<file path="src/rtl/ahbl_pkg.sv">
// ahbl_pkg: shared AHB-Lite encodings and the response record used by the
// command master and its response FIFO.
//   HTRANS_*        transfer type encodings (only IDLE and NONSEQ are issued)
//   HSIZE_*         transfer size encodings
//   HBURST_SINGLE   burst encoding for single transfers
//   HPROT_DATA_PRIV protection attributes driven on every transfer
//   ahbl_rsp_t      one response: read data plus error flag
package ahbl_pkg;

  localparam int DATA_W = 32;

  localparam logic [1:0] HTRANS_IDLE   = 2'b00;
  localparam logic [1:0] HTRANS_NONSEQ = 2'b10;

  localparam logic [2:0] HSIZE_BYTE = 3'b000;
  localparam logic [2:0] HSIZE_HALF = 3'b001;
  localparam logic [2:0] HSIZE_WORD = 3'b010;

  localparam logic [2:0] HBURST_SINGLE   = 3'b000;
  localparam logic [3:0] HPROT_DATA_PRIV = 4'b0011;

  typedef struct packed {
    logic [DATA_W-1:0] rdata;
    logic              err;
  } ahbl_rsp_t;

endpackage

</file>
<file path="src/rtl/ahbl_rsp_fifo.sv">
// ahbl_rsp_fifo: synchronous response FIFO with a registered head entry.
// A push into an empty FIFO shows up on valid_o/data_o the following cycle
// (no fall-through). Push and pop may occur in the same cycle.
//   clk, rst     clock, synchronous active-high reset
//   push_i       write push_data_i (caller guarantees the FIFO is not full)
//   push_data_i  response record to store
//   pop_i        consume the head entry (ignored when empty)
//   valid_o      head entry is valid
//   data_o       head entry (registered)
//   count_o      current occupancy, 0..DEPTH
module ahbl_rsp_fifo
  import ahbl_pkg::*;
#(
  parameter int DEPTH = 2,
  localparam int CW = $clog2(DEPTH + 1)
) (
  input  logic          clk,
  input  logic          rst,
  input  logic          push_i,
  input  ahbl_rsp_t     push_data_i,
  input  logic          pop_i,
  output logic          valid_o,
  output ahbl_rsp_t     data_o,
  output logic [CW-1:0] count_o
);

  localparam int PW = (DEPTH > 1) ? $clog2(DEPTH) : 1;

  ahbl_rsp_t     mem_q [DEPTH];
  logic [PW-1:0] wr_ptr_q, wr_ptr_d;
  logic [PW-1:0] rd_ptr_q, rd_ptr_d;
  logic [CW-1:0] count_q, count_d;
  ahbl_rsp_t     head_q, head_d;
  logic          do_pop;

  // Pointers wrap modulo DEPTH, which need not be a power of two.
  function automatic logic [PW-1:0] ptr_inc(input logic [PW-1:0] p);
    if (p == PW'(DEPTH - 1)) return '0;
    return p + PW'(1);
  endfunction

  assign do_pop = pop_i & (count_q != '0);

  always_comb begin
    count_d  = count_q + CW'(push_i) - CW'(do_pop);
    wr_ptr_d = push_i ? ptr_inc(wr_ptr_q) : wr_ptr_q;
    rd_ptr_d = do_pop ? ptr_inc(rd_ptr_q) : rd_ptr_q;
    head_d   = head_q;
    // When the FIFO is (or becomes) empty, the entry pushed now is the new
    // head; the memory copy is not written yet, so bypass it.
    if (push_i && (count_q == CW'(do_pop))) begin
      head_d = push_data_i;
    end else if (do_pop) begin
      head_d = mem_q[rd_ptr_d];
    end
  end

  always_ff @(posedge clk) begin
    if (push_i) begin
      mem_q[wr_ptr_q] <= push_data_i;
    end
  end

  always_ff @(posedge clk) begin
    if (rst) begin
      count_q  <= '0;
      wr_ptr_q <= '0;
      rd_ptr_q <= '0;
      head_q   <= '0;
    end else begin
      count_q  <= count_d;
      wr_ptr_q <= wr_ptr_d;
      rd_ptr_q <= rd_ptr_d;
      head_q   <= head_d;
    end
  end

  assign valid_o = (count_q != '0);
  assign data_o  = head_q;
  assign count_o = count_q;

endmodule

</file>
<file path="src/rtl/ahbl_cmd_master.sv">
// ahbl_cmd_master: converts a valid/ready command stream into pipelined
// single AHB-Lite transfers and returns one in-order response per command.
//   HCLK, HRESET                       clock, synchronous active-high reset
//   cmd_valid/ready/addr/write/size/wdata   command stream in
//   rsp_valid/ready/rdata/err          response stream out (buffered)
//   HADDR/HTRANS/HWRITE/HSIZE/HBURST/HPROT/HMASTLOCK/HWDATA   bus outputs
//   HREADY/HRESP/HRDATA                bus inputs
// Address phase (A) and data phase (D) registers overlap so back-to-back
// commands run at one per cycle. Commands in A, in D and waiting in the
// response FIFO all count against RSP_DEPTH, which guarantees every
// completing transfer has a FIFO slot.
module ahbl_cmd_master
  import ahbl_pkg::*;
#(
  parameter int RSP_DEPTH = 2
) (
  input  logic        HCLK,
  input  logic        HRESET,
  input  logic        cmd_valid,
  output logic        cmd_ready,
  input  logic [31:0] cmd_addr,
  input  logic        cmd_write,
  input  logic [2:0]  cmd_size,
  input  logic [31:0] cmd_wdata,
  output logic        rsp_valid,
  input  logic        rsp_ready,
  output logic [31:0] rsp_rdata,
  output logic        rsp_err,
  output logic [31:0] HADDR,
  output logic [1:0]  HTRANS,
  output logic        HWRITE,
  output logic [2:0]  HSIZE,
  output logic [2:0]  HBURST,
  output logic [3:0]  HPROT,
  output logic        HMASTLOCK,
  output logic [31:0] HWDATA,
  input  logic        HREADY,
  input  logic        HRESP,
  input  logic [31:0] HRDATA
);

  localparam int CW = $clog2(RSP_DEPTH + 1);
  localparam logic [CW:0] CAP = (CW + 1)'(RSP_DEPTH);

  logic        a_vld_q, a_vld_d;
  logic [31:0] a_addr_q, a_addr_d;
  logic        a_write_q, a_write_d;
  logic [2:0]  a_size_q, a_size_d;
  logic [31:0] a_wdata_q, a_wdata_d;

  logic        d_vld_q, d_vld_d;
  logic        d_write_q, d_write_d;
  logic [31:0] d_wdata_q, d_wdata_d;

  logic [CW-1:0] fifo_cnt;
  logic [CW:0]   inflight;
  logic          cmd_acc, a_adv, d_done;
  ahbl_rsp_t     push_rsp, head_rsp;

  assign inflight  = (CW + 1)'(fifo_cnt) + (CW + 1)'(a_vld_q) + (CW + 1)'(d_vld_q);
  assign cmd_ready = (inflight < CAP) & (~a_vld_q | HREADY);
  assign cmd_acc   = cmd_valid & cmd_ready;
  assign a_adv     = a_vld_q & HREADY;
  assign d_done    = d_vld_q & HREADY;

  // Stage A: address phase. Address/control hold their last value when A
  // is empty so the bus does not toggle on idle cycles.
  always_comb begin
    a_vld_d   = a_vld_q;
    a_addr_d  = a_addr_q;
    a_write_d = a_write_q;
    a_size_d  = a_size_q;
    a_wdata_d = a_wdata_q;
    if (cmd_acc) begin
      a_vld_d   = 1'b1;
      a_addr_d  = cmd_addr;
      a_write_d = cmd_write;
      a_size_d  = cmd_size;
      a_wdata_d = cmd_wdata;
    end else if (a_adv) begin
      a_vld_d = 1'b0;
    end
  end

  // Stage D: data phase. HWDATA stays on the bus until HREADY completes it.
  always_comb begin
    d_vld_d   = d_vld_q;
    d_write_d = d_write_q;
    d_wdata_d = d_wdata_q;
    if (a_adv) begin
      d_vld_d   = 1'b1;
      d_write_d = a_write_q;
      d_wdata_d = a_wdata_q;
    end else if (d_done) begin
      d_vld_d = 1'b0;
    end
  end

  always_ff @(posedge HCLK) begin
    if (HRESET) begin
      a_vld_q   <= 1'b0;
      a_addr_q  <= '0;
      a_write_q <= 1'b0;
      a_size_q  <= '0;
      a_wdata_q <= '0;
      d_vld_q   <= 1'b0;
      d_write_q <= 1'b0;
      d_wdata_q <= '0;
    end else begin
      a_vld_q   <= a_vld_d;
      a_addr_q  <= a_addr_d;
      a_write_q <= a_write_d;
      a_size_q  <= a_size_d;
      a_wdata_q <= a_wdata_d;
      d_vld_q   <= d_vld_d;
      d_write_q <= d_write_d;
      d_wdata_q <= d_wdata_d;
    end
  end

  // Response capture: writes report zero data regardless of HRDATA.
  always_comb begin
    push_rsp.rdata = d_write_q ? '0 : HRDATA;
    push_rsp.err   = HRESP;
  end

  ahbl_rsp_fifo #(
    .DEPTH (RSP_DEPTH)
  ) u_rsp_fifo (
    .clk         (HCLK),
    .rst         (HRESET),
    .push_i      (d_done),
    .push_data_i (push_rsp),
    .pop_i       (rsp_ready),
    .valid_o     (rsp_valid),
    .data_o      (head_rsp),
    .count_o     (fifo_cnt)
  );

  assign rsp_rdata = head_rsp.rdata;
  assign rsp_err   = head_rsp.err;

  assign HTRANS    = a_vld_q ? HTRANS_NONSEQ : HTRANS_IDLE;
  assign HADDR     = a_addr_q;
  assign HWRITE    = a_write_q;
  assign HSIZE     = a_size_q;
  assign HWDATA    = d_wdata_q;
  assign HBURST    = HBURST_SINGLE;
  assign HPROT     = HPROT_DATA_PRIV;
  assign HMASTLOCK = 1'b0;

endmodule

</file>
<file path="config.mk">
export PLATFORM = ihp-sg13g2
export DESIGN_NAME = ahbl_cmd_master
export DESIGN_NICKNAME = d
export VERILOG_FILES = /design/src/rtl/ahbl_pkg.sv /design/src/rtl/ahbl_rsp_fifo.sv /design/src/rtl/ahbl_cmd_master.sv
export SDC_FILE = /design/constraint.sdc
export NUM_CORES = 1
export LEC_CHECK = 0
export BUFFER_PORTS_ARGS = -buffer_cell sg13g2_buf_2
export CAP_MARGIN = 5
export CORE_MARGIN = 30
export CORE_UTILIZATION = 51
export CTS_CLUSTER_DIAMETER = 200
export DETAILED_ROUTE_END_ITERATION = 6
export HOLD_SLACK_MARGIN = 0.05
export PLACE_DENSITY = 0.79
export SYNTH_ARGS = -nofsm -noshare
export SYNTH_HDL_FRONTEND = slang
export SYNTH_SLANG_ARGS = --single-unit
</file>
<file path="constraint.sdc">
create_clock -name HCLK -period 1.1 [get_ports HCLK]
set_input_delay 0.11 -clock HCLK [delete_from_list [all_inputs] [get_ports HCLK]]
set_output_delay 0.11 -clock HCLK [all_outputs]
set_load 0.05 [all_outputs]
</file>
; ---- After elaboration in Yosys (flattened, before gate mapping)
; Memory sizes are Yosys's and may differ from the RTL's.
; Index checks and enable logic that the tools add are counted.
; Widths: inputs -> output; s select.
[op_classes]
add_sub_neg = 6
order_cmp = 1
eq_ne = 1
n_mux = 17
bitwise_logic = 7
n_reduce_logical = 5
[ops]
columns = cell, n
row1 = $mux 33, 2
row2 = $mux 32, 1
row3 = $mux 1, 13
row4 = $reduce_bool 2->1, 4
row5 = $and 1x1->1, 5
row6 = $add 2x1->3, 1
row7 = $add 3x1->3, 1
row8 = $lt 3x2->1 const B, 1
row9 = $add 1x1->1 const B, 2
row10 = $add 2x1->2, 1
row11 = $eq 2x1->1, 1
row12 = $mux 2, 1
row13 = $sub 2x1->2, 1
row14 = $logic_and 1x1->1, 1
row15 = $not 1->1, 1
row16 = $or 1x1->1, 1
[totals]
register_bits = 140
ramBits = 66
in_bits = 106
out_inout_bits = 113
elab_cells = 51
memories = 1
[mem_list]
columns = memory, words, word_bits, rd, rd_ports_with_merged_regs, write_ports, line_no
row1 = u_rsp_fifo.mem_q, 2, 33, 1, 0, 1, ahbl_rsp_fifo.sv:29  ; ahbl_rsp_t mem_q [DEPTH];

; ---- Depth between registers and ports, before layout
; Gate-level depths: netlist of the first run.
[logic_depth]
depth_word = 6
ltp_mapped = 8
ltp_nobuf = 4

; ---- Modules after synthesis
; From an unflattened synthesis of the first run, not the netlist that was laid out.
[hier_totals]
hier_cells = 993
hier_area_um2 = 18738.6
[modules_own_cells]
columns = mod, n_inst, cells_per_inst, area_per_inst_um2, seq_area_each_um2
row1 = ahbl_rsp_fifo, 1, 490, 9405.4, 5045.8
row2 = ahbl_cmd_master, 1, 503, 9333.3, 5045.8

; ---- Least setup slack after synthesis of the first run
; No wires, ideal clock.
[synth_timing]
kind = register -> register
start = reg u_rsp_fifo.count_q[0] (netlist: u_rsp_fifo.count_o[0])
end = reg u_rsp_fifo.head_q, in the netlist u_rsp_fifo.data_o[23]
setup_time_ns = 0.128
t_arrival_ns = 0.938
t_required_ns = 0.972
setup_slack_ns = 0.033
stages_incl_launch_ff = 9
path_buffers = 4
synth_period_minus_slack_ns = 1.067
path_cell_list = dfrbpq_1 -> buf_8 -> or2_1 -> buf_4 -> buf_8 -> buf_2 -> nand3b_1 -> nand4_1 -> a21oi_2
[synth_between]
elab_chain_len = 6
word_cells_on_any_way = 9
classes_between = 1 x eq/ne / 3 x mux / 1 x bitwise / 3 x reduce/logical / 1 x memory
[synth_rtl]
columns = element, line_no
row1 = from (decl), ahbl_rsp_fifo.sv:32  ; logic [CW-1:0] count_q, count_d;
row2 = from (signal assigned), ahbl_rsp_fifo.sv:71  ; count_q <= count_d;
row3 = $reduce_bool 2->1 (*), n/a
row4 = via rsp_valid, ahbl_cmd_master.sv:25  ; output logic rsp_valid,
row5 = $and 1x1->1 (*), ahbl_rsp_fifo.sv:42  ; assign do_pop = pop_i & (count_q != '0);
row6 = $mux 1, ahbl_rsp_fifo.sv:47  ; rd_ptr_d = do_pop ? ptr_inc(rd_ptr_q) : rd_ptr_q;
row7 = $mem_v2 2x33, n/a
row8 = $mux 33, ahbl_rsp_fifo.sv:53  ; end else if (do_pop) begin
row9 = $mux 33, ahbl_rsp_fifo.sv:51  ; if (push_i && (count_q == CW'(do_pop))) begin
row10 = to (signal assigned), ahbl_rsp_fifo.sv:69  ; head_q <= '0;
row11 = to (signal assigned), ahbl_rsp_fifo.sv:74  ; head_q <= head_d;
row12 = to (decl), ahbl_rsp_fifo.sv:33  ; ahbl_rsp_t head_q, head_d;
; The timed path passes the listed nets; every way through them passes the cells marked *. The select of a mux whose other input is x is not followed.
; A chain may end at the register's enable or synchronous reset.

; ---- Worst setup path in the final report of the first run
[layout_timing]
start = reg u_rsp_fifo.count_q[0] (netlist: u_rsp_fifo.count_o[0])
end = reg u_rsp_fifo.head_q, in the netlist u_rsp_fifo.data_o[9]
[layout_between]
elab_chain_len = 6
word_cells_on_any_way = 9
classes_between = 1 x eq/ne / 3 x mux / 1 x bitwise / 3 x reduce/logical / 1 x memory
[layout_rtl]
columns = element, line_no
row1 = $reduce_bool 2->1, ahbl_rsp_fifo.sv:42
row2 = $and 1x1->1, ahbl_rsp_fifo.sv:42
row3 = $mux 1, ahbl_rsp_fifo.sv:47
row4 = $mem_v2 2x33, n/a
row5 = $mux 33, ahbl_rsp_fifo.sv:53
row6 = $mux 33, ahbl_rsp_fifo.sv:51
; Several ways; a longest one is shown, not always the timed one. The select of a mux whose other input is x is not followed.

==> summary.md, run 1 <==
| Metric | Value |
|---|---|
| Outcome | finished clean |
| Cell Pwr Density | 754.8 mW/mm^2 |
| Non-Filler Cell Area, Final | 0.02560 sq mm |
| Worst Hold Depth | 3 |
| WS Path Type | reg -> reg |
| Cell Area, Synth | a little under 0.02 sq mm |
| Tightest Hold Check Type | in -> reg |
| Worst setup margin | 0.003165 ns |
| Vias per cell | 5.265 |
| Yosys cell types | 34 |
| Req. time, crit path | 1.28 ns |
| Slew headroom | 91.67% |
| Average size of a mapped cell | 18.20 sq um |
| Drt wl/cell | 25.07 um |
| Initial Util | 51.46% |
| Share of layout cells above drive strength 1 | 24.53% |
| Hold wc startpoint | cmd_wdata[16] |
| FF-to-FF Start | u_rsp_fifo.count_o[0]$_SDFF_PP0_ |
| Slew Limit Fails | 0 |
| Final setup violation count | 0 |
| Max clock buf depth | 3 |
| Pre-antenna DRT Iters | 4 |
| Finished Layout Cells | 1639 |
| Seq pwr share | approximately 58% |
| Skew-Pair Late Insertion Delay | 0.30 ns |
| Initial antenna violation count | 0 |
| Dpl ws | -0.003660 ns |
| Combinational power share | 10.5% |
| Unrepaired setup endpoints after global routing | yes |
| Largest net degree at the start of global routing | 9 |
| IO Port Bufs | 209 |
| RR Endpoint | u_rsp_fifo.data_o[9]$_SDFFE_PP0P_ |
| WP data arrival | 1.27 ns |
| Number of warnings issued by yosys | 1 |
| Die height | approximately 250 um |
| P&R area growth vs syn | 33.06% |
| Die width | 254.2 um |
| Switching Share | approximately 17% |
| CTS sink cnt | 206 |
| CP max-delay cell | dfrbpq_2 |
| Antenna-violating nets left | 0 |
| Startpoint types | flip-flop |
| # Max-Cap Violations | 0 |
| Root buf cell | buf_8 |
| Core ar. | around 0.037 sq mm |
| Placed insts | 1544 |
| R2r setup slk | ~0.0032 ns |
| Rows | 51 |
| Clk pwr share | 31.9% |
| Worst-Margin Slew | 0.2089 ns |
| Highest clock rate | 0.9117 GHz |
| CTS H-tree lvls | 2 |
| Worst-path cell chain | buf_2 > nand2_2 > o21ai_1 > buf_8 > buf_8 > nand4_1 > a21oi_2 |
| Hold endpoint | a_wdata_q[16]$_SDFFE_PP0P_ |
| Static leakage | around 940 nW |
| Final Critical Period | between 1 and 1.5 ns |
| Setup_tns | 0 ns |
| Seq/Total Area, Yosys | a little over half |
| Grt ovf | 0 |
| Vias in the first global route | 9013 |
| Diode count | 0 |
| Layout Utilization | 68.47% |
| Reg2Reg Depth | 7 |
| Clk_skew | 0.007300 ns |
| Final WL | between 40000 and 50000 um |
| P_int | ~16 mW |
| Peak VDD IR | 28.26 mV |
| Fillers | 1722 |
| Total CTS buffers | 31 |
| Setup crit end kind | flip-flop |
| NetSw | ~3.3 mW |
| Die area | ~0.065 sq mm |
| Aggregate global-route resource usage | around 8.1% |
| CTS tree | built |
| Nets | 1744 |
| N_taps | 0 |
| Crit-path max cell delay | ~0.20 ns |
| Most numerous cell on the critical path | buf_8 |
| Hold Violations, Final | 0 |
| Initial drt markers | between 400 and 500 |
| Placed cell area | 0.02297 sq mm |
| Worst-path clk slew | 0.03 ns |
| CP Max Fanout | 7 |
| First-pass GRT wire length | 61880 um |
| Commonest register cell after synthesis | dfrbpq_1 |
| Max-fanout violation count | 0 |
| Gate Count Post-Synth | 1057 |
| Dpl hpwl | 32180 um |
| Routed via count | around 8600 |
| I/O Pins | roughly 220 |
| Register bit total from synthesis | 206 |
| Residual DRC count | 0 |
| Final Cycle Share | roughly 100% |
| Routability cong. | around 0.58 |
==> routing by layer <==
| layer | global-route usage (%) | vias up | routed length [um] |
|---|---|---|---|
| Metal1 | - | 4677 | - |
| Metal2 | 20.18 | 3796 | 22310 |
| Metal5 | 0 | - | 0 |
| Metal3 | 12.99 | 156 | 17880 |
| Metal4 | 0 | 0 | 905 |
==> worst max-delay path, delay by kind of cell, from the launching register on <==
family	cells	cell delay, ns
simple gates	2	0.23
buf+inv	3	0.30
flops	1	0.20
compound gates	2	0.24
==> synth_stat cells, types with 5 or more instances <==
cell      count  share of area, %
inv_1         7              0.20
buf_16        5               1.2
a22oi_1      32               1.8
or3_2        16               1.2
or3_1        16               1.1
a21oi_2      31               2.3
o21ai_1      70               3.3
nand4_1      32               1.8
buf_4        17               1.3
or2_1        18              0.85
a21oi_1      40               1.9
mux2_1       68               6.4
buf_1        52               2.0
nand2b_1     39               1.8
nand3b_1     32               2.1
or2_2        15              0.85
buf_2        11              0.52
dfrbpq_1    206                52
nor2b_1     171               8.1
buf_8        18               2.2
nand2_1     137               5.2
==> sequential cells by signal, summed over array words and instances (netlist names) <==
name and flops:
u_rsp_fifo.mem_q 66, u_rsp_fifo.data_o 33, HADDR 32, HWDATA 32
a_wdata_q 32, HSIZE 3, u_rsp_fifo.count_o 2, HWRITE 1
a_vld_q 1, d_vld_q 1, d_write_q 1, u_rsp_fifo.rd_ptr_q 1
u_rsp_fifo.wr_ptr_q 1
==> cells by family after synthesis <==
group / share of synthesized area, %
buf+inv: 7.574
flops: 52.46
compound gates: 9.680
other cells: 0.07546
simple gates: 23.54
mux: 6.517
xor+xnor: 0.1509
==> layout make-up <==
| cell class | count | area, sq um | share of cell area, % |
|---|---|---|---|
| clock buffers | 33 | 1388 | 5.422 |
| clock inverters | 1 | 7.258 | 0.02835 |
| inverters | 7 | 38.10 | 0.1489 |
| multi-input cells | 736 | 7702 | 30.09 |
| flip-flops and latches | 206 | 10100 | 39.44 |
| tie cells | 215 | 1560 | 6.096 |
| repair buffers | 441 | 4806 | 18.78 |
==> power by group through the flow <==
| stage | Combinational (mW) | Sequential (mW) | Clock, mW |
|---|---|---|---|
| after global routing | 2.20 | 11.2 | 6.49 |
| after CTS | 1.98 | 11.1 | 6.24 |
| after detailed placement | 1.85 | 11.2 | 0 |
| after global placement | 1.80 | 11.2 | 0 |
| final | 2.03 | 11.1 | 6.16 |
| after floorplan | 1.23 | 11.3 | 0 |
==> stage by stage <==
step                      hold slack, ns  power (mW)
after global placement            0.2701       12.99
after global routing             0.05001       19.87
after floorplan                   0.2331       12.57
after CTS                        0.05032       19.35
after detailed placement          0.2763       13.06
final                            0.06968       19.32
==> how the worst max path moves through the flow <==
| stage | from | depth (start not counted) | end | slack (ns) |
|---|---|---|---|---|
| floorplan | u_rsp_fifo.count_o[0]$_SDFF_PP0_ | 8 | u_rsp_fifo.data_o[23]$_SDFFE_PP0P_ | 0.03 |
| global placement | u_rsp_fifo.count_o[0]$_SDFF_PP0_ | 7 | u_rsp_fifo.data_o[19]$_SDFFE_PP0P_ | 0.01 |
| detailed placement | u_rsp_fifo.count_o[1]$_SDFF_PP0_ | 6 | HADDR[4]$_SDFFE_PP0P_ | -0.004 |
| CTS | d_vld_q$_SDFFE_PP0P_ | 6 | u_rsp_fifo.mem_q[0][27]$_DFFE_PP_ | -0.005 |
| global route | u_rsp_fifo.count_o[0]$_SDFF_PP0_ | 8 | u_rsp_fifo.data_o[32]$_SDFFE_PP0P_ | -0.05 |
| finish | u_rsp_fifo.count_o[0]$_SDFF_PP0_ | 7 | u_rsp_fifo.data_o[9]$_SDFFE_PP0P_ | 0.003 |
==> layout by cell type (no fill, tap or decap), types with 2 or more instances in the layout <==
master,n
dfrbpq_1,204
or2_2,16
buf_16,31
nand2_2,3
nand2_1,135
buf_4,18
a221oi_1,2
nor2b_1,169
dlygate4sd3_1,56
nor2b_2,4
or2_1,17
nand3b_1,32
dfrbpq_2,2
buf_1,94
inv_1,7
a21o_1,3
a22oi_1,32
or3_2,16
tiehi,208
or3_1,16
tielo,7
nand4_1,32
nor2_1,2
mux2_1,68
o21ai_1,70
and2_1,2
buf_2,245
a21oi_2,31
buf_8,30
a21oi_1,40
xnor2_1,2
nand2b_1,38
==> timing repair <==
action                     CTS  global route
hold endpoints to repair    83             3
hold buffers                53             3
resized for setup           15            33
setup buffers                0             7
pin swaps                    3            19
setup endpoints to repair   38           135
(Power assumes the default switching activity.)
==> run 2, diff against run 1 <==
--- a/config.mk
+++ b/config.mk
@@ -7,12 +7,14 @@
 export LEC_CHECK = 0
 export BUFFER_PORTS_ARGS = -buffer_cell sg13g2_buf_2
 export CAP_MARGIN = 5
+export CORE_ASPECT_RATIO = 0.5
 export CORE_MARGIN = 30
 export CORE_UTILIZATION = 51
 export CTS_CLUSTER_DIAMETER = 200
 export DETAILED_ROUTE_END_ITERATION = 6
 export HOLD_SLACK_MARGIN = 0.05
 export PLACE_DENSITY = 0.79
+export REMOVE_ABC_BUFFERS = 1
 export SYNTH_ARGS = -nofsm -noshare
 export SYNTH_HDL_FRONTEND = slang
 export SYNTH_SLANG_ARGS = --single-unit
==> run 2 against run 1 <==
  * Sequential cell count is the same
  * First-iteration DRC count grew 14%
  * Sequential power is essentially flat
  * Cell area shrank 0.46%
==> summary.md, run 2 (synthesis gave the netlist of run 1 again) <==
| Metric | Value |
|---|---|
| Final setup violation count | 0 (unchanged) |
| Tightest Hold Check Type | in -> reg (unchanged) |
| Core ar. | 0.03730 sq mm (was 0.03738 sq mm) |
| Hold wc startpoint | HRDATA[1] (was cmd_wdata[16]) |
| Vias per cell | 5.398 (was 5.265) |
| Combinational power share | 10.5% (about the same) |
| Initial Util | 51.58% (was 51.46%) |
| Cell Pwr Density | 760.0 mW/mm^2 (was 754.8 mW/mm^2) |
| Static leakage | 940.3 nW (was 938.4 nW) |
| Rows | 36 (was 51) |
| Worst-path clk slew | 0.03 ns (about the same) |
| Slew Limit Fails | 0 (unchanged) |
| Unrepaired setup endpoints after global routing | yes (unchanged) |
| R2r setup slk | 0.0003 ns (was 0.003 ns) |
| RR Endpoint | u_rsp_fifo.data_o[10]$_SDFFE_PP0P_ (was u_rsp_fifo.data_o[9]$_SDFFE_PP0P_) |
| CTS tree | built (unchanged) |
| Fillers | 1716 (was 1722) |
| Die height | 197.3 um (was 254.2 um) |
| Peak VDD IR | 16.04 mV (was 28.26 mV) |
| Antenna-violating nets left | 0 (unchanged) |
| Final WL | 41940 um (was 41090 um) |
| P_int | 15.99 mW (about the same) |
| I/O Pins | 219 (unchanged) |
| Outcome | finished clean (unchanged) |
| Dpl hpwl | 32230 um (was 32180 um) |
| Power, Total | 19.37 mW (was 19.32 mW) |
| Diode count | 0 (unchanged) |
| Initial drt markers | 476 (was 416) |
| Commonest non-fill, non-tap cell in the layout | buf_2 (unchanged) |
| Max reg flops | 66 (unchanged) |
| Startpoint types | flip-flop (unchanged) |
| Grt ovf | 0 (unchanged) |
| Max clock buf depth | 3 (unchanged) |
| Delay-heaviest family, CP | simple AND/OR/NAND/NOR gates (was buffers and inverters) |
| Skew-Pair Late Insertion Delay | 0.30 ns (about the same) |
| Final Critical Period | 1.100 ns (was 1.097 ns) |
| Most numerous cell on the critical path | buf_8 (unchanged) |
| Worst setup margin | 0.0002650 ns (was 0.003165 ns) |
| Max-fanout violation count | 0 (unchanged) |
| Switching Share | 17.42% (was 17.23%) |
| Worst-Margin Slew | 0.2192 ns (was 0.2089 ns) |
| WP data arrival | 1.27 ns (about the same) |
| Root buf cell | buf_8 (unchanged) |
| Reg2Reg Depth | 7 (unchanged) |
| Largest net degree at the start of global routing | 9 (unchanged) |
| CTS sink cnt | 206 (unchanged) |
| Residual DRC count | 0 (unchanged) |
| Clk_skew | 0.007798 ns (was 0.007300 ns) |
| Nets | 1734 (was 1744) |
| P&R area growth vs syn | 32.44% (was 33.06%) |
| CP Buf/Inv Count | 3 (unchanged) |
| Worst-path cell chain | or2_2 > buf_8 > buf_16 > buf_8 > nand3b_1 > nand4_1 > a21oi_2 (was buf_2 > nand2_2 > o21ai_1 > buf_8 > buf_8 > nand4_1 > a21oi_2) |
| Pre-antenna DRT Iters | 4 (unchanged) |
| Dpl ws | -0.06261 ns (was -0.003660 ns) |
| Top reg by flops | u_rsp_fifo.mem_q (unchanged) |
| Seq pwr share | 57.5% (was 57.6%) |
| Routability cong. | 0.5324 (was 0.5762) |
| Crit-path max cell delay | 0.20 ns (about the same) |
| Die area | 0.06604 sq mm (was 0.06463 sq mm) |
| Setup crit end kind | flip-flop (unchanged) |
| Total CTS buffers | 31 (unchanged) |
| Layout Utilization | 68.32% (was 68.47%) |
| WS Path Type | reg -> reg (unchanged) |
| First-pass GRT wire length | 62810 um (was 61880 um) |
| Die width | 334.7 um (was 254.2 um) |
| Initial antenna violation count | 0 (unchanged) |
| Clk pwr share | 32.0% (was 31.9%) |
| Hold Violations, Final | 0 (unchanged) |
| Slew headroom | 91.26% (was 91.67%) |
| N_taps | 0 (unchanged) |
| CP max-delay cell | dfrbpq_2 (unchanged) |
| Share of layout cells above drive strength 1 | 24.37% (was 24.53%) |
| Req. time, crit path | 1.27 ns (was 1.28 ns) |
| Drt wl/cell | 25.75 um (was 25.07 um) |
| CP Max Fanout | 7 (unchanged) |
| IO Port Bufs | 209 (unchanged) |
| NetSw | 3.374 mW (was 3.330 mW) |
| Most frequent cells in the layout | buf_2 (246), tiehi (208), dfrbpq_1 (202), nor2b_1 (171), nand2_1 (135) (was buf_2 (245), tiehi (208), dfrbpq_1 (204), nor2b_1 (169), nand2_1 (135)) |
| Highest clock rate | 0.9093 GHz (was 0.9117 GHz) |
| CTS H-tree lvls | 2 (unchanged) |
| Final Cycle Share | 99.98% (was 99.71%) |
| Aggregate global-route resource usage | 7.942% (was 8.109%) |
| Hold endpoint | u_rsp_fifo.mem_q[0][2]$_DFFE_PP_ (was a_wdata_q[16]$_SDFFE_PP0P_) |
| Worst Hold Depth | 3 (unchanged) |
| FF-to-FF Start | u_rsp_fifo.count_o[0]$_SDFF_PP0_ (unchanged) |
| Vias in the first global route | 8908 (was 9013) |
| # Max-Cap Violations | 0 (unchanged) |
| Routed via count | 8794 (was 8629) |
-- run 2: routing by layer --
layer / wire (um) / up-vias / track usage, % / share of wire [%]
Metal5: 0 / - / 0 / 0
Metal3: 14130 / 174 / 10.08 / 34
Metal1: - / 4637 / - / -
Metal4: 970 / 0 / 0 / 2.3
Metal2: 26850 / 3983 / 23.11 / 64
-- run 2: worst max path at each step --
| stage | start | to | slack (ns) | cells after the start |
|---|---|---|---|---|
| after floorplan | a_vld_q$_SDFFE_PP0P_ | HADDR[0]$_SDFFE_PP0P_ | -0.88 | 4 |
| after detailed placement | u_rsp_fifo.count_o[0]$_SDFF_PP0_ | u_rsp_fifo.data_o[31]$_SDFFE_PP0P_ | -0.06 | 7 |
| after CTS | u_rsp_fifo.count_o[0]$_SDFF_PP0_ | u_rsp_fifo.data_o[2]$_SDFFE_PP0P_ | 0.0008 | 7 |
| after global routing | u_rsp_fifo.count_o[0]$_SDFF_PP0_ | u_rsp_fifo.data_o[29]$_SDFFE_PP0P_ | -0.05 | 7 |
| final | u_rsp_fifo.count_o[0]$_SDFF_PP0_ | u_rsp_fifo.data_o[10]$_SDFFE_PP0P_ | 0.0003 | 7 |
| after global placement | u_rsp_fifo.count_o[0]$_SDFF_PP0_ | u_rsp_fifo.data_o[25]$_SDFFE_PP0P_ | -0.02 | 7 |
-- run 2: repair_timing --
action                                  4_1_cts  5_1_grt
endpoints found under the hold margin        75        3
endpoints found under the setup margin       39      118
gates resized for setup                      19       28
pin swaps                                     9       50
hold buffers                                 44        3
setup buffers                                 3       14
-- run 2: through the flow --
step	hold WS (ns)	TNS, ns	area [sq um]	std cells
floorplan	0.1599	-120.34	19370	1164
global placement	0.2712	-0.03523	22850	1532
detailed placement	0.2743	-0.4579	22870	1534
CTS	0.05013	0	25070	1614
global route	0.05028	-0.9180	25480	1629
finish	0.07194	0	25480	1629
-- run 2: cell type report --
| cell class | count | area, sq um | share of cell area, % |
|---|---|---|---|
| sequential | 206 | 10100 | 39.64 |
| timing repair buffer | 431 | 4696 | 18.43 |
| clock buffer | 33 | 1388 | 5.448 |
| tie | 215 | 1560 | 6.124 |
| clock inverter | 1 | 7.258 | 0.02848 |
| multi-input combinational | 736 | 7691 | 30.19 |
| inverter | 7 | 38.10 | 0.1495 |
-- run 2: power by group through the flow --
stage          registers (mW)  clock network [mW]  logic, mW
2_1_floorplan            11.4                   0       1.07
3_3_place_gp             11.2                   0       1.80
3_5_place_dp             11.2                   0       1.85
4_1_cts                  11.1                6.28       1.96
5_1_grt                  11.2                6.52       2.19
6_report                 11.1                6.19       2.03
-- run 2: worst min-delay path, stage by stage --
cell,delay (ns)
buf_2,0.06
nand2b_1,0.08
o21ai_1,0.08
==> run 3, diff against run 2 <==
--- a/config.mk
+++ b/config.mk
@@ -5,6 +5,7 @@
 export SDC_FILE = /design/constraint.sdc
 export NUM_CORES = 1
 export LEC_CHECK = 0
+export ABC_AREA = 1
 export BUFFER_PORTS_ARGS = -buffer_cell sg13g2_buf_2
 export CAP_MARGIN = 5
 export CORE_ASPECT_RATIO = 0.5
==> run 3 against run 2 <==
  * The flow now finishes with violations (setup timing)
  * Critical path depth up 3
  * Cell count up 11%
  * Combinational power up 14%
  * Utilization up 0.90 points
  * Sequential power about the same
==> summary.md, run 3 <==
| Metric | Value |
|---|---|
| Initial antenna violation count | 0 (unchanged) |
| Drt wl/cell | 23.78 um (was 25.75 um) |
| Initial drt markers | 572 (was 476) |
| P&R area growth vs syn | 34.91% (was 32.44%) |
| Final Critical Period | 1.106 ns (was 1.100 ns) |
| Antenna-violating nets left | 0 (unchanged) |
| Number of warnings issued by yosys | 1 (unchanged) |
| Die area | 0.06560 sq mm (was 0.06604 sq mm) |
| Commonest non-fill, non-tap cell in the layout | buf_2 (unchanged) |
| WS Path Type | reg -> reg (unchanged) |
| Multi-input gate area | 0.007118 sq mm (was 0.007691 sq mm) |
| Aggregate global-route resource usage | 8.125% (was 7.942%) |
| Area share of the largest cell type after synthesis | 52.93% (was 52.46%) |
| Largest family of logic cells by synthesized area | simple AND/OR/NAND/NOR gates (unchanged) |
| Peak VDD IR | 16.61 mV (was 16.04 mV) |
| Worst-path clk slew | 0.03 ns (about the same) |
| Residual DRC count | 0 (unchanged) |
| WP data arrival | 1.28 ns (was 1.27 ns) |
| Static leakage | 894.8 nW (was 940.3 nW) |
| Failing checks | setup timing |
| Skew-Pair Late Insertion Delay | 0.30 ns (about the same) |
| Dpl ws | -0.2355 ns (was -0.06261 ns) |
| Mux share of post-synthesis cell area | 3.140% (was 6.517%) |
| Slew headroom | 91.45% (was 91.26%) |
| Core ar. | 0.03717 sq mm (was 0.03730 sq mm) |
| Top reg by flops | u_rsp_fifo.mem_q (unchanged) |
| Outcome | finished, violations left (was finished clean) |
| Cell Pwr Density | 768.5 mW/mm^2 (was 760.0 mW/mm^2) |
| Routed via count | 9421 (was 8794) |
| Unrepaired setup endpoints after global routing | yes (unchanged) |
| Setup crit end kind | flip-flop (unchanged) |
| Diode count | 0 (unchanged) |
| Dpl hpwl | 33550 um (was 32230 um) |
| Vias per cell | 5.205 (was 5.398) |
| Metal4 WL | 1295 um (was 970 um) |
| Cell Area, Synth | 0.01907 sq mm (was 0.01924 sq mm) |
| Final WL | 43040 um (was 41940 um) |
| Final setup violation count | 1 (was 0) |
| Non-Filler Cell Area, Final | 0.02572 sq mm (was 0.02548 sq mm) |
| Compound-gate portion of the synthesized area | 6.661% (was 9.680%) |
| I/O Pins | 219 (unchanged) |
| Gate Count Post-Synth | 1258 (was 1057) |
| Startpoint types | flip-flop (unchanged) |
| Synth area leaders | dfrbpq_1 (53%), nand2_1 (6.8%), nor2_1 (6.3%) (was dfrbpq_1 (52%), nor2b_1 (8.1%), mux2_1 (6.4%)) |
| Most numerous cell on the critical path | nor2_2 (was buf_8) |
| Most frequent cells in the layout | buf_2 (238), tiehi (208), dfrbpq_1 (204), inv_1 (173), nand2_1 (170) (was buf_2 (246), tiehi (208), dfrbpq_1 (202), nor2b_1 (171), nand2_1 (135)) |
| Post-synthesis xor/xnor area fraction | 0% (was 0.1509%) |
| Worst-Margin Slew | 0.2145 ns (was 0.2192 ns) |
| Pre-antenna DRT Iters | 5 (was 4) |
| Max clock buf depth | 3 (unchanged) |
| Placed cell area | 0.02327 sq mm (was 0.02287 sq mm) |
| # Max-Cap Violations | 0 (unchanged) |
| Final Cycle Share | 100.5% (was 99.98%) |
| Nets | 1915 (was 1734) |
| Most frequent cell after synthesis | dfrbpq_1 (unchanged) |
| CTS tree | built (unchanged) |
| Worst setup margin | -0.005894 ns (was 0.0002650 ns) |
| Seq/Total Area, Yosys | 52.93% (was 52.46%) |
| Die width | 333.5 um (was 334.7 um) |
| Initial Util | 51.30% (was 51.58%) |
| CP max-delay cell | dfrbpq_2 (unchanged) |
| Register area | 0.01010 sq mm (about the same) |
| Crit-path max cell delay | 0.21 ns (was 0.20 ns) |
| Commonest cells post-synth | dfrbpq_1 (206), nand2_1 (179), inv_1 (175) (was dfrbpq_1 (206), nor2b_1 (171), nand2_1 (137)) |
| CP Max Fanout | 8 (was 7) |
| CTS H-tree lvls | 2 (unchanged) |
| Rows | 36 (unchanged) |
| R2r setup slk | -0.006 ns (was 0.0003 ns) |
| Slew Limit Fails | 0 (unchanged) |
| Yosys cell types | 25 (was 34) |
| Grt ovf | 0 (unchanged) |
| Vias in the first global route | 9470 (was 8908) |
| Total CTS buffers | 31 (unchanged) |
| Share of layout cells above drive strength 1 | 24.97% (was 24.37%) |
| Clk_skew | 0.008717 ns (was 0.007798 ns) |
| Highest clock rate | 0.9042 GHz (was 0.9093 GHz) |
| Wl on Metal2 | 26740 um (was 26850 um) |
| Post-synth top area cell | dfrbpq_1 (unchanged) |
| Root buf cell | buf_8 (unchanged) |
| Metal3 WL post-DR | 15010 um (was 14130 um) |
| Routability cong. | 0.5413 (was 0.5324) |
| Worst-path cell chain | nor2_2 > nand2b_2 > nand2_2 > and2_2 > nand2_2 > inv_8 > buf_8 > buf_1 > nor2_2 > nor2_2 (was or2_2 > buf_8 > buf_16 > buf_8 > nand3b_1 > nand4_1 > a21oi_2) |
| Max reg flops | 66 (unchanged) |
| Register bit total from synthesis | 206 (unchanged) |
| Tightest Hold Check Type | in -> reg (unchanged) |
| Largest net degree at the start of global routing | 9 (unchanged) |
| Worst hold slack | 0.08489 ns (was 0.07194 ns) |
| Commonest register cell after synthesis | dfrbpq_1 (unchanged) |
| IO Port Bufs | 209 (unchanged) |
| Req. time, crit path | 1.27 ns (about the same) |
| First-pass GRT wire length | 64740 um (was 62810 um) |
| Area fraction in and, or, nand and nor cells after synthesis | 26.21% (was 23.54%) |
| Average size of a mapped cell | 15.16 sq um (was 18.20 sq um) |
| CTS sink cnt | 206 (unchanged) |
| Max-fanout violation count | 0 (unchanged) |
| Die height | 196.7 um (was 197.3 um) |
| N_taps | 0 (unchanged) |
| Fillers | 1781 (was 1716) |
| Hold Violations, Final | 0 (unchanged) |
-- run 3: cell types whose count changed in the layout (fill, tap and decap cells not counted), sizes merged, moves of 34 or more --
cell,previous run,this run
nor2,3,207
nor2b,173,66
inv,8,177
nand3,0,34
nand4,32,69
mux2,69,33
nand2,138,182
dlygate4sd3,47,2
nand2b,39,3
-- run 3: cells by family after synthesis --
kind of cell | Yosys count
other | 2
AO/OA/AOI/OAI | 140
multiplexers | 33
flip-flops | 206
buffers and inverters | 281
AND/OR/NAND/NOR | 596
-- run 3: path summary, 6_finish.rpt --
| check | start | to | cells after the start |
|---|---|---|---|
| max | u_rsp_fifo.count_o[0]$_SDFF_PP0_ | a_wdata_q[9]$_SDFFE_PP0P_ | 10 |
| min | cmd_addr[20] | HADDR[20]$_SDFFE_PP0P_ | 5 |
| max reg2reg | u_rsp_fifo.count_o[0]$_SDFF_PP0_ | a_wdata_q[9]$_SDFFE_PP0P_ | 10 |
| min reg2reg | HWDATA[28]$_SDFFE_PP0P_ | HWDATA[28]$_SDFFE_PP0P_ | 2 |
-- run 3: through the flow --
stage	std cells	utilization [%]	power, mW	TNS (ns)
after global placement	1755	62.56	13.39	-0.3632
after global routing	1810	69.22	20.38	-2.819
final	1810	69.22	19.77	-0.005894
after floorplan	1366	-	12.65	-218.60
after detailed placement	1758	62.61	13.47	-4.434
after CTS	1795	66.69	19.69	-0.01477
-- run 3: metal layers --
| layer | vias to the layer above | track usage (%) | part of all wire (%) |
|---|---|---|---|
| Metal1 | 4998 | - | - |
| Metal2 | 4200 | 23.37 | 62 |
| Metal3 | 223 | 10.54 | 35 |
| Metal4 | 0 | 0 | 3.0 |
| Metal5 | - | 0 | 0 |
-- run 3: report_power, final --
part	total [mW]	switching, mW	internal, mW
Sequential	11.3	0.189	11.1
Combinational	2.32	1.40	0.924
Clock	6.19	2.18	4.01
-- run 3: repair_timing --
item | CTS | global route
endpoints found under the setup margin | 55 | 105
endpoints found under the hold margin | 7 | 0
pin swaps | 0 | 36
setup buffers | 1 | 16
hold buffers | 2 | 0
gates resized for setup | 24 | 124
-- run 3: cell type report --
type	count	area share (%)
sequential	206	39.24
multi-input combinational	769	27.67
timing repair buffer	410	17.81
tie	215	6.066
clock buffer	33	5.396
inverter	176	3.788
clock inverter	1	0.02821
-- run 3: worst max-delay path: cells and delay by family, from the launching register on --
kind | cells | cell delay, ns
buffers and inverters | 3 | 0.26
AND/OR/NAND/NOR | 7 | 0.53
flip-flops | 1 | 0.21
